==> config.mk <==
export PLATFORM = asap7
export DESIGN_NAME = fm_ctrl_sequencer
export DESIGN_NICKNAME = d
export VERILOG_FILES = /design/src/rtl/fm_ctrl_sequencer.sv
export SDC_FILE = /design/constraint.sdc
export NUM_CORES = 1
export LEC_CHECK = 0
export ABC_AREA = 1
export BUFFER_PORTS_ARGS = -buffer_cell BUFx2_ASAP7_75t_R
export CORE_MARGIN = 3
export CORE_UTILIZATION = 62
export CORNER = WC
export CTS_BUF_LIST = BUFx8_ASAP7_75t_R
export DETAILED_ROUTE_END_ITERATION = 10
export PLACE_DENSITY = 0.93
export RECOVER_POWER = 100
export SYNTH_ARGS = -nofsm -noshare
export SYNTH_HDL_FRONTEND = slang
export SYNTH_SLANG_ARGS = --single-unit
==> constraint.sdc <==
# times in ps, capacitances in fF
create_clock -name clock -period 865 [get_ports clock]
set_input_delay 43.25 -clock clock [delete_from_list [all_inputs] [get_ports clock]]
set_output_delay 43.25 -clock clock [all_outputs]
set_load 3 [all_outputs]
==> src/rtl/fm_ctrl_sequencer.sv <==
// fm_ctrl_sequencer: clock-enable divider and coefficient streamer for the
// stereo FM modulator datapath. Coefficients are double-buffered (shadow ->
// active) and the active set is streamed MSB first once per 48 kHz frame.
`timescale 1ns/1ps
module fm_ctrl_sequencer #(
    parameter int CLK_DIV = 512,
    parameter int COEF_W  = 18
) (
    input  logic              clock,
    input  logic              reset,
    input  logic              enable,
    input  logic              cfg_we,
    input  logic [1:0]        cfg_sel,
    input  logic [COEF_W-1:0] cfg_data,
    output logic              cfg_pending,
    output logic              clken192kHz,
    output logic              clken48kHz,
    output logic [1:0]        phase,
    output logic              coef_sync,
    output logic              Ks,
    output logic              Kd,
    output logic              Kp,
    output logic              Kf
);

    localparam int CNT_W = (CLK_DIV > 1) ? $clog2(CLK_DIV) : 1;
    localparam int BIT_W = (COEF_W > 1) ? $clog2(COEF_W) : 1;

    typedef enum logic [1:0] {
        ST_IDLE,
        ST_RUN,
        ST_STREAM
    } state_t;

    state_t             state_q;
    state_t             state_d;
    logic [CNT_W-1:0]   cnt_q;
    logic [1:0]         phase_q;
    logic [BIT_W-1:0]   bit_q;
    logic [COEF_W-1:0]  shadow_q [4];
    logic [COEF_W-1:0]  active_q [4];
    logic               pending_q;

    logic               running;
    logic               tick192;
    logic               tick48;
    logic               boundary;
    logic               last_bit;
    logic [BIT_W-1:0]   bit_idx;

    assign running  = (state_q != ST_IDLE);
    assign tick192  = running && (cnt_q == CNT_W'(CLK_DIV - 1));
    assign tick48   = tick192 && (phase_q == 2'd3);
    // A boundary only commits while the sequencer stays enabled; dropping
    // enable on that very cycle leaves the pending update for the next run.
    assign boundary = tick48 && (state_q == ST_RUN) && enable;
    assign last_bit = (bit_q == BIT_W'(COEF_W - 1));
    assign bit_idx  = BIT_W'(COEF_W - 1) - bit_q;

    // State register
    always_ff @(posedge clock or negedge reset) begin
        if (!reset) begin
            state_q <= ST_IDLE;
        end else begin
            state_q <= state_d;
        end
    end

    // Next-state logic: enable low always wins and forces IDLE
    always_comb begin
        state_d = state_q;
        case (state_q)
            ST_IDLE: begin
                if (enable) state_d = ST_RUN;
            end
            ST_RUN: begin
                if (!enable)       state_d = ST_IDLE;
                else if (boundary) state_d = ST_STREAM;
            end
            ST_STREAM: begin
                if (!enable)       state_d = ST_IDLE;
                else if (last_bit) state_d = ST_RUN;
            end
            default: state_d = ST_IDLE;
        endcase
    end

    // Divider, sub-frame phase and stream bit counter; all held at zero in IDLE
    always_ff @(posedge clock or negedge reset) begin
        if (!reset) begin
            cnt_q   <= '0;
            phase_q <= '0;
            bit_q   <= '0;
        end else if (!enable || state_q == ST_IDLE) begin
            cnt_q   <= '0;
            phase_q <= '0;
            bit_q   <= '0;
        end else begin
            if (tick192) begin
                cnt_q   <= '0;
                phase_q <= phase_q + 2'd1;
            end else begin
                cnt_q   <= cnt_q + CNT_W'(1);
            end
            if (state_q == ST_STREAM && !last_bit) begin
                bit_q <= bit_q + BIT_W'(1);
            end else begin
                bit_q <= '0;
            end
        end
    end

    // Shadow writes, frame-boundary transfer to active set, pending flag.
    // A write coinciding with the boundary lands in shadow only, so the
    // transfer uses the pre-edge shadow and pending remains set.
    always_ff @(posedge clock or negedge reset) begin
        if (!reset) begin
            for (int i = 0; i < 4; i++) begin
                shadow_q[i] <= '0;
                active_q[i] <= '0;
            end
            pending_q <= 1'b0;
        end else begin
            if (cfg_we) begin
                shadow_q[cfg_sel] <= cfg_data;
            end
            if (boundary) begin
                for (int i = 0; i < 4; i++) begin
                    active_q[i] <= shadow_q[i];
                end
                pending_q <= cfg_we;
            end else if (cfg_we) begin
                pending_q <= 1'b1;
            end
        end
    end

    // Output decode: everything derives from registered state, so an
    // asynchronous reset zeroes the outputs without waiting for an edge
    always_comb begin
        clken192kHz = tick192;
        clken48kHz  = tick48;
        phase       = phase_q;
        cfg_pending = pending_q;
        coef_sync   = 1'b0;
        Ks          = 1'b0;
        Kd          = 1'b0;
        Kp          = 1'b0;
        Kf          = 1'b0;
        if (state_q == ST_STREAM) begin
            coef_sync = (bit_q == '0);
            Ks        = active_q[0][bit_idx];
            Kd        = active_q[1][bit_idx];
            Kp        = active_q[2][bit_idx];
            Kf        = active_q[3][bit_idx];
        end
    end

endmodule

==> impl_metrics.json, run 1 <==
{
  "cp_slowest_stage_delay_ps": 147,
  "antenna_diode_instance_count": 0,
  "place.gp.congestion": 0.557,
  "nNetsFinal": 1036,
  "synth.most_common_cell": "OAI21x1_ASAP7_75t_R",
  "use_m2_pct": 16.0,
  "groute.usage.overall_pct": 6.79,
  "worst_setup_path_end_kind": "primary output",
  "total_power_density_per_cell_area_nw_per_um2": 2320,
  "arrival_ps": 677,
  "count_of_placed_standard_cells_in_the_final_layout_fillers_left_out": 1126,
  "final.setup.tns_ps": 0,
  "die_width_um": 20.1,
  "dr_total_vias": 7812,
  "drt_wl_total_um": 2270,
  "grt_util_m3_pct": 13.1,
  "postRouteAntennaNets": 0,
  "core_region_area_um2": 194,
  "fp.dieH_um": 20.1,
  "initialDrtViolationCount": 161,
  "startpoint_type": "register",
  "ff2ff_setup_slack_ps": 295,
  "cts_sinks": 163,
  "dpl_wire_length_um": 1550,
  "timing.final.setup_violations": 0,
  "io_pins": 34,
  "worstPathCellList": "NAND2x1, NOR2x1, NOR2x1, INVx3, NOR3x1, NAND2x1, NAND2x1, AOI21x1, BUFx2",
  "holdBufCountCts": 23,
  "synth_top_area_cell": "DFFASRHQNx1_ASAP7_75t_R",
  "post_cts.repair.setup_buffers": 0,
  "place.port_buffers": 33,
  "syn-instance-count": 816,
  "numCtsBuffers": 17,
  "syn_area_um2": 124,
  "grt_pass1_wl_um": 3640,
  "hp-class": "in -> reg",
  "largest_net_degree_at_the_start_of_global_routing": 99,
  "cpMostUsedCell": "NAND2x1_ASAP7_75t_R",
  "max_slew.worst_pin.slew_ps": 694,
  "timing.max_slew.rel_slack_pct": -117,
  "synth_area_leaders": "DFFASRHQNx1_ASAP7_75t_R, OAI21x1_ASAP7_75t_R, NOR2x1_ASAP7_75t_R",
  "synth_top_flop_cell": "DFFASRHQNx1_ASAP7_75t_R",
  "multi_input_comb_area_um2": 51.4,
  "maxClockFrequency_mhz": 1390,
  "layout.filler_cells": 912,
  "final.period_utilization_pct": 83.3,
  "timing.final.max_slew_violations": 99,
  "ys_seq_elements": 163,
  "clkLatencyLatePin_ps": 92,
  "ys_types": 26,
  "finClkSkew_ps": 6.55,
  "failed_checks": "negative hold slack, max-slew violations",
  "fin_hold_ws_ps": -0.532,
  "remaining_drc_errors": 0,
  "drt_first_pass_iters": 3,
  "clock_tree_from_tritoncts": "built",
  "first_global_vias": 7008,
  "async_flop_share_pct": 100,
  "max-clock-path-buffers": 2,
  "synth_top_cell_area_share_pct": 49.9,
  "routedLengthm2_um": 769,
  "synth.cells.most_frequent": "OAI21x1_ASAP7_75t_R, DFFASRHQNx1_ASAP7_75t_R, NOR2x1_ASAP7_75t_R",
  "synth_sequential_area_ratio_pct": 49.9,
  "max-cap-violations": 0,
  "startpoint_of_the_worst_setup_timing_path": "bit_q[2]",
  "timing.rr.end": "active_q[64]",
  "total_power_uw": 318,
  "critical_path.endpoint": "Kd",
  "grt_remaining_overflow": 0,
  "grt_busiest_layer": "M2",
  "gr-usage-m4_pct": 2.05,
  "leakagePower_nw": 1340,
  "placed_cells": 1072,
  "crit_slowest_cell": "DFFASRHQNx1_ASAP7_75t_R",
  "wl_m3_um": 1130,
  "final_layout_size_suffix_gt1_share_pct": 15.5,
  "synthesized_area_divided_by_synthesized_cell_count_um2": 0.152,
  "period_minus_slack_ps": 720,
  "drt-wirelength-per-cell_um": 2.01,
  "layout-area-overhead-vs-synth_pct": 10.6,
  "critPathMaxFanout": 10,
  "r2r-start": "cnt_q[0]",
  "drt-vias-per-instance": 6.94,
  "yosys_warnings": 1,
  "finalHoldViolations": 1,
  "grt_setup_unrepaired": "no",
  "clkSlewWorstSetupHoldPaths_ps": 26,
  "m4WireLength_um": 298,
  "core.rowCount": 51,
  "worstRegToRegCells": 7,
  "cts.root.buffer_cell": "BUFx8_ASAP7_75t_R",
  "area.sequential_um2": 61.8,
  "run_status": "finished, violations left",
  "cts_max_level": 4,
  "timing.critical_path.required_ps": 822,
  "worst_ir_drop_vdd_v": 0.000982,
  "critPathKind": "reg -> out",
  "fp.dieArea_um2": 405,
  "start_util_pct": 63.8
}
-- cell type report --
cell class | count | area share [%]
clock buffers | 18 | 2.30
clock inverters | 13 | 0.777
inverters | 102 | 3.42
multi-input cells | 501 | 37.5
flip-flops and latches | 163 | 45.1
well taps | 102 | 2.17
tie cells | 163 | 5.20
repair buffers | 64 | 3.52
-- power breakdown --
group | internal, mW | switching [mW] | total, mW
Sequential | 0.136 | 0.0130 | 0.149
Clock | 0.0604 | 0.0648 | 0.125
Combinational | 0.0184 | 0.0242 | 0.0434
Total | 0.215 | 0.102 | 0.318
-- critical path, delay by kind of cell (launching register included) --
kind	cells	cell delay, ps
compound gates	1	18
buf+inv	2	77
flops	1	147
simple gates	6	342
-- worst min path at each step --
stage | startpoint | to | slack (ps) | cells past startpoint
3_3_place_gp | reset | active_q[18] | 73 | 1
5_1_grt | cfg_we | cfg_pending | 3 | 3
6_report | cfg_we | cfg_pending | -0.5 | 3
3_5_place_dp | reset | active_q[18] | 73 | 1
2_1_floorplan | reset | active_q[0] | 15 | 0
4_1_cts | cfg_we | cfg_pending | 2 | 3
-- layout by cell type (no fill, tap or decap), types with 20 or more instances in the layout --
| cell | n |
|---|---|
| BUFx2_ASAP7_75t_R | 61 |
| AND2x2_ASAP7_75t_R | 26 |
| AO21x1_ASAP7_75t_R | 65 |
| INVx1_ASAP7_75t_R | 97 |
| NAND2x1_ASAP7_75t_R | 62 |
| NOR2x1_ASAP7_75t_R | 101 |
| DFFASRHQNx1_ASAP7_75t_R | 163 |
| AOI21x1_ASAP7_75t_R | 20 |
| OA21x2_ASAP7_75t_R | 27 |
| TIEHIx1_ASAP7_75t_R | 163 |
| OAI21x1_ASAP7_75t_R | 164 |
-- kinds of logic (layout without fill, tap and decap cells) --
kind of cell              after synthesis  count (layout)  share of synthesized area (%)
other                                   1             163                         0.0353
and+or+nand+nor                       218             218                           16.6
buffers and inverters                 151             197                           8.34
xor gates and xnor gates                1               1                          0.130
DFF                                   163             163                           49.9
AOI/OAI and AO/OA                     282             282                           25.0
-- layer usage --
layer,part of all wire [%],vias to the layer above
M5,3.1,0
M3,50,556
M7,0,-
M1,-,2848
M6,0,0
M2,34,4363
M4,13,45
-- state kept, by name (all words and copies together), names as in the netlist --
name	flops
cfg_pending	1
shadow_q	72
bit_q	5
cnt_q	9
state_q	2
phase	2
active_q	72
-- metrics by stage --
step / utilization (%) / instance area, um^2 / setup WS, ps
floorplan: - / 131 / 462
global placement: 67.8 / 132 / 344
finish: 70.6 / 137 / 145
global route: 70.6 / 137 / 117
CTS: 70.9 / 138 / 233
detailed placement: 67.8 / 132 / 336
(Power assumes the default switching activity.)
==> inputs of run 2 (changes only) <==
==> constraint.sdc (replaced) <==
# times in ps, capacitances in fF
create_clock -name clock -period 690 [get_ports clock]
set_input_delay 34.5 -clock clock [delete_from_list [all_inputs] [get_ports clock]]
set_output_delay 34.5 -clock clock [all_outputs]
set_load 3 [all_outputs]
==> run 2 against run 1 <==
  * Utilization up 0.41 points
  * Final cell count grew 0.44%
  * Critical path depth fell by 1
  * Register-to-register slack worse by 210 ps
  * Clock power is 32% higher
  * The flow finishes with violations (max-slew violations)
==> impl_metrics.json, run 2 (same netlist as run 1, synthesis figures left out) <==
{
  "run_status": "finished, violations left",
  "failed_checks": "max-slew violations",
  "worst_ir_drop_vdd_v": 0.00155,
  "leakagePower_nw": 1350,
  "cts_sinks": 163,
  "place.port_buffers": 33,
  "clkSlewWorstSetupHoldPaths_ps": 28,
  "timing.critical_path.required_ps": 656,
  "initialDrtViolationCount": 224,
  "cp_slowest_stage_delay_ps": 143,
  "fin_hold_ws_ps": 3.45,
  "critical_path_cell_count": 8,
  "numCtsBuffers": 17,
  "cts_max_level": 4,
  "nNetsFinal": 1040,
  "post_cts.repair.setup_buffers": 0,
  "antenna_diode_instance_count": 0,
  "maxClockFrequency_mhz": 1610,
  "timing.max_slew.rel_slack_pct": -76.0,
  "core.rowCount": 51,
  "final.setup.tns_ps": 0,
  "area.sequential_um2": 61.8,
  "max_slew.worst_pin.slew_ps": 563,
  "crit_slowest_cell": "INVx1_ASAP7_75t_R",
  "most-common-layout-cells": "OAI21x1_ASAP7_75t_R, DFFASRHQNx1_ASAP7_75t_R, TIEHIx1_ASAP7_75t_R",
  "max-cap-violations": 0,
  "period_minus_slack_ps": 621,
  "drt_first_pass_iters": 4,
  "placed_cells": 1075,
  "io_pins": 34,
  "m4WireLength_um": 278,
  "critPathMaxFanout": 13,
  "dr_total_vias": 7657,
  "routedLengthm2_um": 757,
  "finClkSkew_ps": 6.74,
  "total_power_density_per_cell_area_nw_per_um2": 2950,
  "max-clock-path-buffers": 2,
  "final_layout_size_suffix_gt1_share_pct": 16.2,
  "cts.root.buffer_cell": "BUFx8_ASAP7_75t_R",
  "final.period_utilization_pct": 90.0,
  "layout-area-overhead-vs-synth_pct": 11.3,
  "ff2ff_setup_slack_ps": 85,
  "postRouteAntennaNets": 0,
  "timing.final.max_slew_violations": 189,
  "cts_resized": 0,
  "drt-vias-per-instance": 6.77,
  "arrival_ps": 586,
  "hp-class": "in -> reg",
  "largest_registers": "active_q (72), shadow_q (72), cnt_q (9)",
  "clock_tree_from_tritoncts": "built",
  "total_power_uw": 406,
  "clkLatencyLatePin_ps": 92,
  "critical-path-top-delay-family": "buffers and inverters",
  "count_of_placed_standard_cells_in_the_final_layout_fillers_left_out": 1131,
  "multi_input_comb_area_um2": 51.5,
  "layout_commonest_cell": "OAI21x1_ASAP7_75t_R",
  "drt_wl_total_um": 2220,
  "first_global_vias": 7182,
  "timing.final.setup_violations": 0,
  "largest_net_degree_at_the_start_of_global_routing": 85,
  "critical_path.n_buffers_inverters": 2,
  "worstRegToRegCells": 7,
  "die_width_um": 20.1,
  "finalHoldViolations": 0,
  "dpl_wire_length_um": 1550,
  "worst_hold_path.num_cells": 3,
  "wl_m3_um": 1140,
  "grt_remaining_overflow": 0,
  "start_util_pct": 63.8,
  "drt-wirelength-per-cell_um": 1.96,
  "worst_setup_path_end_kind": "primary output",
  "fp.dieH_um": 20.1,
  "layout.filler_cells": 890,
  "startpoint_type": "register",
  "critPathKind": "reg -> out",
  "cpMostUsedCell": "AOI21x1_ASAP7_75t_R",
  "remaining_drc_errors": 0,
  "place.gp.congestion": 0.572,
  "core_region_area_um2": 194,
  "worstPathCellList": "INVx1, AO21x1, NOR2x1, OAI21x1, AOI21x1, NAND2x1, AOI21x1, BUFx2",
  "grt_pass1_wl_um": 3620,
  "grt_setup_unrepaired": "no",
  "holdBufCountCts": 24,
  "groute.usage.overall_pct": 6.67,
  "fp.dieArea_um2": 405
}
-- run 2: cell count changes in the layout (fill, tap and decap cells not counted), sizes merged --
cell,delta
BUF,+5
INV,-1
CKINVDC,+1
-- run 2: final timing paths --
| check | endpoint | startpoint |
|---|---|---|
| setup / recovery | Kd | bit_q[1] |
| hold / removal | shadow_q[61] | cfg_data[7] |
| setup reg to reg | active_q[66] | cnt_q[0] |
| hold reg to reg | active_q[33] | shadow_q[33] |
| max in group asynchronous | bit_q[2] | reset |
| min in group asynchronous | shadow_q[17] | reset |
-- run 2: metal layers --
layer	part of all wire (%)	GRT usage, %	vias to the layer above
M3	51	13.6	496
M6	0	0	0
M5	1.9	1.49	0
M2	34	15.3	4269
M1	-	-	2857
M4	13	2.01	35
M7	0	0	-
-- run 2: layout make-up --
type	count	share of cell area [%]
sequential	163	44.8
multi-input combinational	501	37.4
tie	163	5.17
timing repair buffer	68	3.65
inverter	102	3.34
clock buffer	19	2.41
tap	102	2.16
clock inverter	13	1.05
-- run 2: worst reg2reg max path: cells and delay by family, from the launching register on --
family | cells | stage delay (ps)
buffers and inverters | 1 | 181
DFF | 1 | 102
and+or+nand+nor | 5 | 227
AOI/OAI and AO/OA | 1 | 79
-- run 2: metrics by stage --
stage	worst slack (ps)	instance area (um^2)	util [%]
3_3_place_gp	178	132	67.9
6_report	69.0	138	71.0
3_5_place_dp	171	132	67.9
5_1_grt	37.0	138	71.0
2_1_floorplan	291	131	-
4_1_cts	68.6	138	71.2
-- run 2: power breakdown --
group / leakage, nW / switching, mW / internal, mW
logic: 923 / 0.0299 / 0.0232
registers: 340 / 0.0161 / 0.170
clock network: 83.3 / 0.0838 / 0.0812
total: 1350 / 0.130 / 0.275
==> inputs of run 3 (changes only) <==
--- a/config.mk
+++ b/config.mk
@@ -12,6 +12,7 @@
 export CORNER = WC
 export CTS_BUF_LIST = BUFx8_ASAP7_75t_R
 export DETAILED_ROUTE_END_ITERATION = 10
+export HOLD_SLACK_MARGIN = 15.0
 export PLACE_DENSITY = 0.93
 export RECOVER_POWER = 100
 export SYNTH_ARGS = -nofsm -noshare
==> run 3 against run 2 <==
  * Highest routed layer unchanged
  * Global-route usage about the same
  * Via count is 1.0% higher
  * Die area stayed put
  * Setup slack gained 0.28 ps
  * Sequential share of layout area decreased by 0.42 points
  * The flow still finishes with violations (max-slew violations)
  * Clock-buffer cell count stayed put
  * Utilization grew 0.68 points
  * Clock skew rose by 0.12 ps
  * Register-to-register slack hardly changed
  * Largest cell class unchanged
  * Maximum frequency hardly changed
  * Worst hold slack improved by 18 ps
==> impl_metrics.json, run 3 (same netlist as run 1, synthesis figures left out) <==
{
  "failed_checks": "max-slew violations",
  "cts.root.buffer_cell": "BUFx8_ASAP7_75t_R",
  "hp-class": "in -> reg",
  "final_layout_size_suffix_gt1_share_pct": 17.7,
  "run_status": "finished, violations left",
  "fin_hold_ws_ps": 21.5,
  "ff2ff_setup_slack_ps": 84,
  "drt-vias-per-instance": 6.73,
  "fp.dieArea_um2": 405,
  "worstRegToRegCells": 7,
  "post_cts.repair.setup_buffers": 0,
  "groute.usage.overall_pct": 6.71,
  "remaining_drc_errors": 0,
  "clock_tree_from_tritoncts": "built",
  "timing.final.setup_violations": 0,
  "die_width_um": 20.1,
  "max-clock-path-buffers": 2,
  "grt_remaining_overflow": 0,
  "most-common-layout-cells": "OAI21x1_ASAP7_75t_R, DFFASRHQNx1_ASAP7_75t_R, TIEHIx1_ASAP7_75t_R",
  "core.rowCount": 51,
  "worst_ir_drop_vdd_v": 0.00151,
  "drt_wl_total_um": 2230,
  "first_global_vias": 7267,
  "holdBufCountCts": 42,
  "place.port_buffers": 33,
  "fp.dieH_um": 20.1,
  "final.period_utilization_pct": 90.0,
  "cts_max_level": 4,
  "routedLengthm2_um": 755,
  "max-cap-violations": 0,
  "startpoint_type": "register",
  "place.gp.congestion": 0.572,
  "numCtsBuffers": 17,
  "largest_net_degree_at_the_start_of_global_routing": 85,
  "grt_setup_unrepaired": "no",
  "critical_path.endpoint": "Kd",
  "period_minus_slack_ps": 621,
  "finalHoldViolations": 0,
  "startpoint_of_the_worst_setup_timing_path": "bit_q[1]",
  "wl_m3_um": 1150,
  "drt-wirelength-per-cell_um": 1.94,
  "max_slew.worst_pin.slew_ps": 563,
  "grt_pass1_wl_um": 3640,
  "dr_total_vias": 7735,
  "finClkSkew_ps": 6.85,
  "arrival_ps": 586,
  "timing.final.max_slew_violations": 238,
  "leakagePower_nw": 1360,
  "layout-area-overhead-vs-synth_pct": 12.3,
  "clkLatencyLatePin_ps": 92,
  "cts_sinks": 163,
  "worst_setup_path_end_kind": "primary output",
  "maxClockFrequency_mhz": 1610,
  "total_power_density_per_cell_area_nw_per_um2": 2930,
  "drt_first_pass_iters": 4,
  "r2r-start": "cnt_q[0]",
  "nNetsFinal": 1058,
  "start_util_pct": 63.8,
  "m4WireLength_um": 281,
  "critPathKind": "reg -> out",
  "largest_registers": "active_q (72), shadow_q (72), cnt_q (9)",
  "dpl_wire_length_um": 1550,
  "layout.filler_cells": 877,
  "final.setup.tns_ps": 0,
  "antenna_diode_instance_count": 0,
  "io_pins": 34,
  "postRouteAntennaNets": 0,
  "critPathMaxFanout": 13,
  "core_region_area_um2": 194,
  "clkSlewWorstSetupHoldPaths_ps": 26,
  "initialDrtViolationCount": 199,
  "layout_commonest_cell": "OAI21x1_ASAP7_75t_R",
  "timing.rr.end": "active_q[66]",
  "timing.max_slew.rel_slack_pct": -76.1,
  "timing.critical_path.required_ps": 656
}
-- run 3: per-stage QoR --
step / cell area [um^2] / utilization, % / worst slack [ps] / cells / power (mW)
after floorplan: 131 / - / 291 / 978 / 0.230
after global placement: 132 / 67.9 / 178 / 1075 / 0.240
after detailed placement: 132 / 67.9 / 171 / 1075 / 0.242
after CTS: 140 / 72.0 / 68.6 / 1149 / 0.408
after global routing: 139 / 71.7 / 36.4 / 1149 / 0.419
final: 139 / 71.7 / 69.3 / 1149 / 0.408
-- run 3: metal layers --
layer / share of wire (%) / up-vias / GRT usage (%)
M7: 0 / - / 0
M4: 13 / 36 / 2.01
M6: 0 / 0 / 0
M2: 34 / 4265 / 15.4
M3: 52 / 541 / 13.7
M1: - / 2893 / -
M5: 1.8 / 0 / 1.44
-- run 3: area by class of cell --
| class | count | area, um^2 | share of cell area, % |
|---|---|---|---|
| clock buffer | 19 | 3.32 | 2.39 |
| clock inverter | 13 | 1.44 | 1.04 |
| inverter | 102 | 4.61 | 3.31 |
| multi-input combinational | 501 | 51.5 | 37.0 |
| sequential | 163 | 61.8 | 44.4 |
| tap | 102 | 2.97 | 2.14 |
| tie | 163 | 7.13 | 5.13 |
| timing repair buffer | 86 | 6.34 | 4.56 |
-- run 3: where the power goes --
group	switching (mW)	leakage, nW	total (mW)	internal (mW)
clock network	0.0842	83.3	0.165	0.0812
logic	0.0302	940	0.0552	0.0241
registers	0.0162	340	0.187	0.170
-- run 3: how the worst min path moves through the flow --
stage                     startpoint      endpoint  slack (ps)  depth (start not counted)
final                         cfg_we   cfg_pending          22                          4
after global routing          cfg_we   cfg_pending          22                          4
after CTS                     cfg_we   cfg_pending          21                          4
after detailed placement       reset  active_q[54]          68                          1
after global placement         reset   active_q[0]          70                          1
after floorplan                reset   active_q[0]           6                          0
-- run 3: critical path: stages, from the launching register on --
cell and delay (ps):
DFFASRHQNx1_ASAP7_75t_R 142, INVx1_ASAP7_75t_R 142, AO21x1_ASAP7_75t_R 60, NOR2x1_ASAP7_75t_R 19, OAI21x1_ASAP7_75t_R 22, AOI21x1_ASAP7_75t_R 20, NAND2x1_ASAP7_75t_R 24, AOI21x1_ASAP7_75t_R 18
BUFx2_ASAP7_75t_R 42
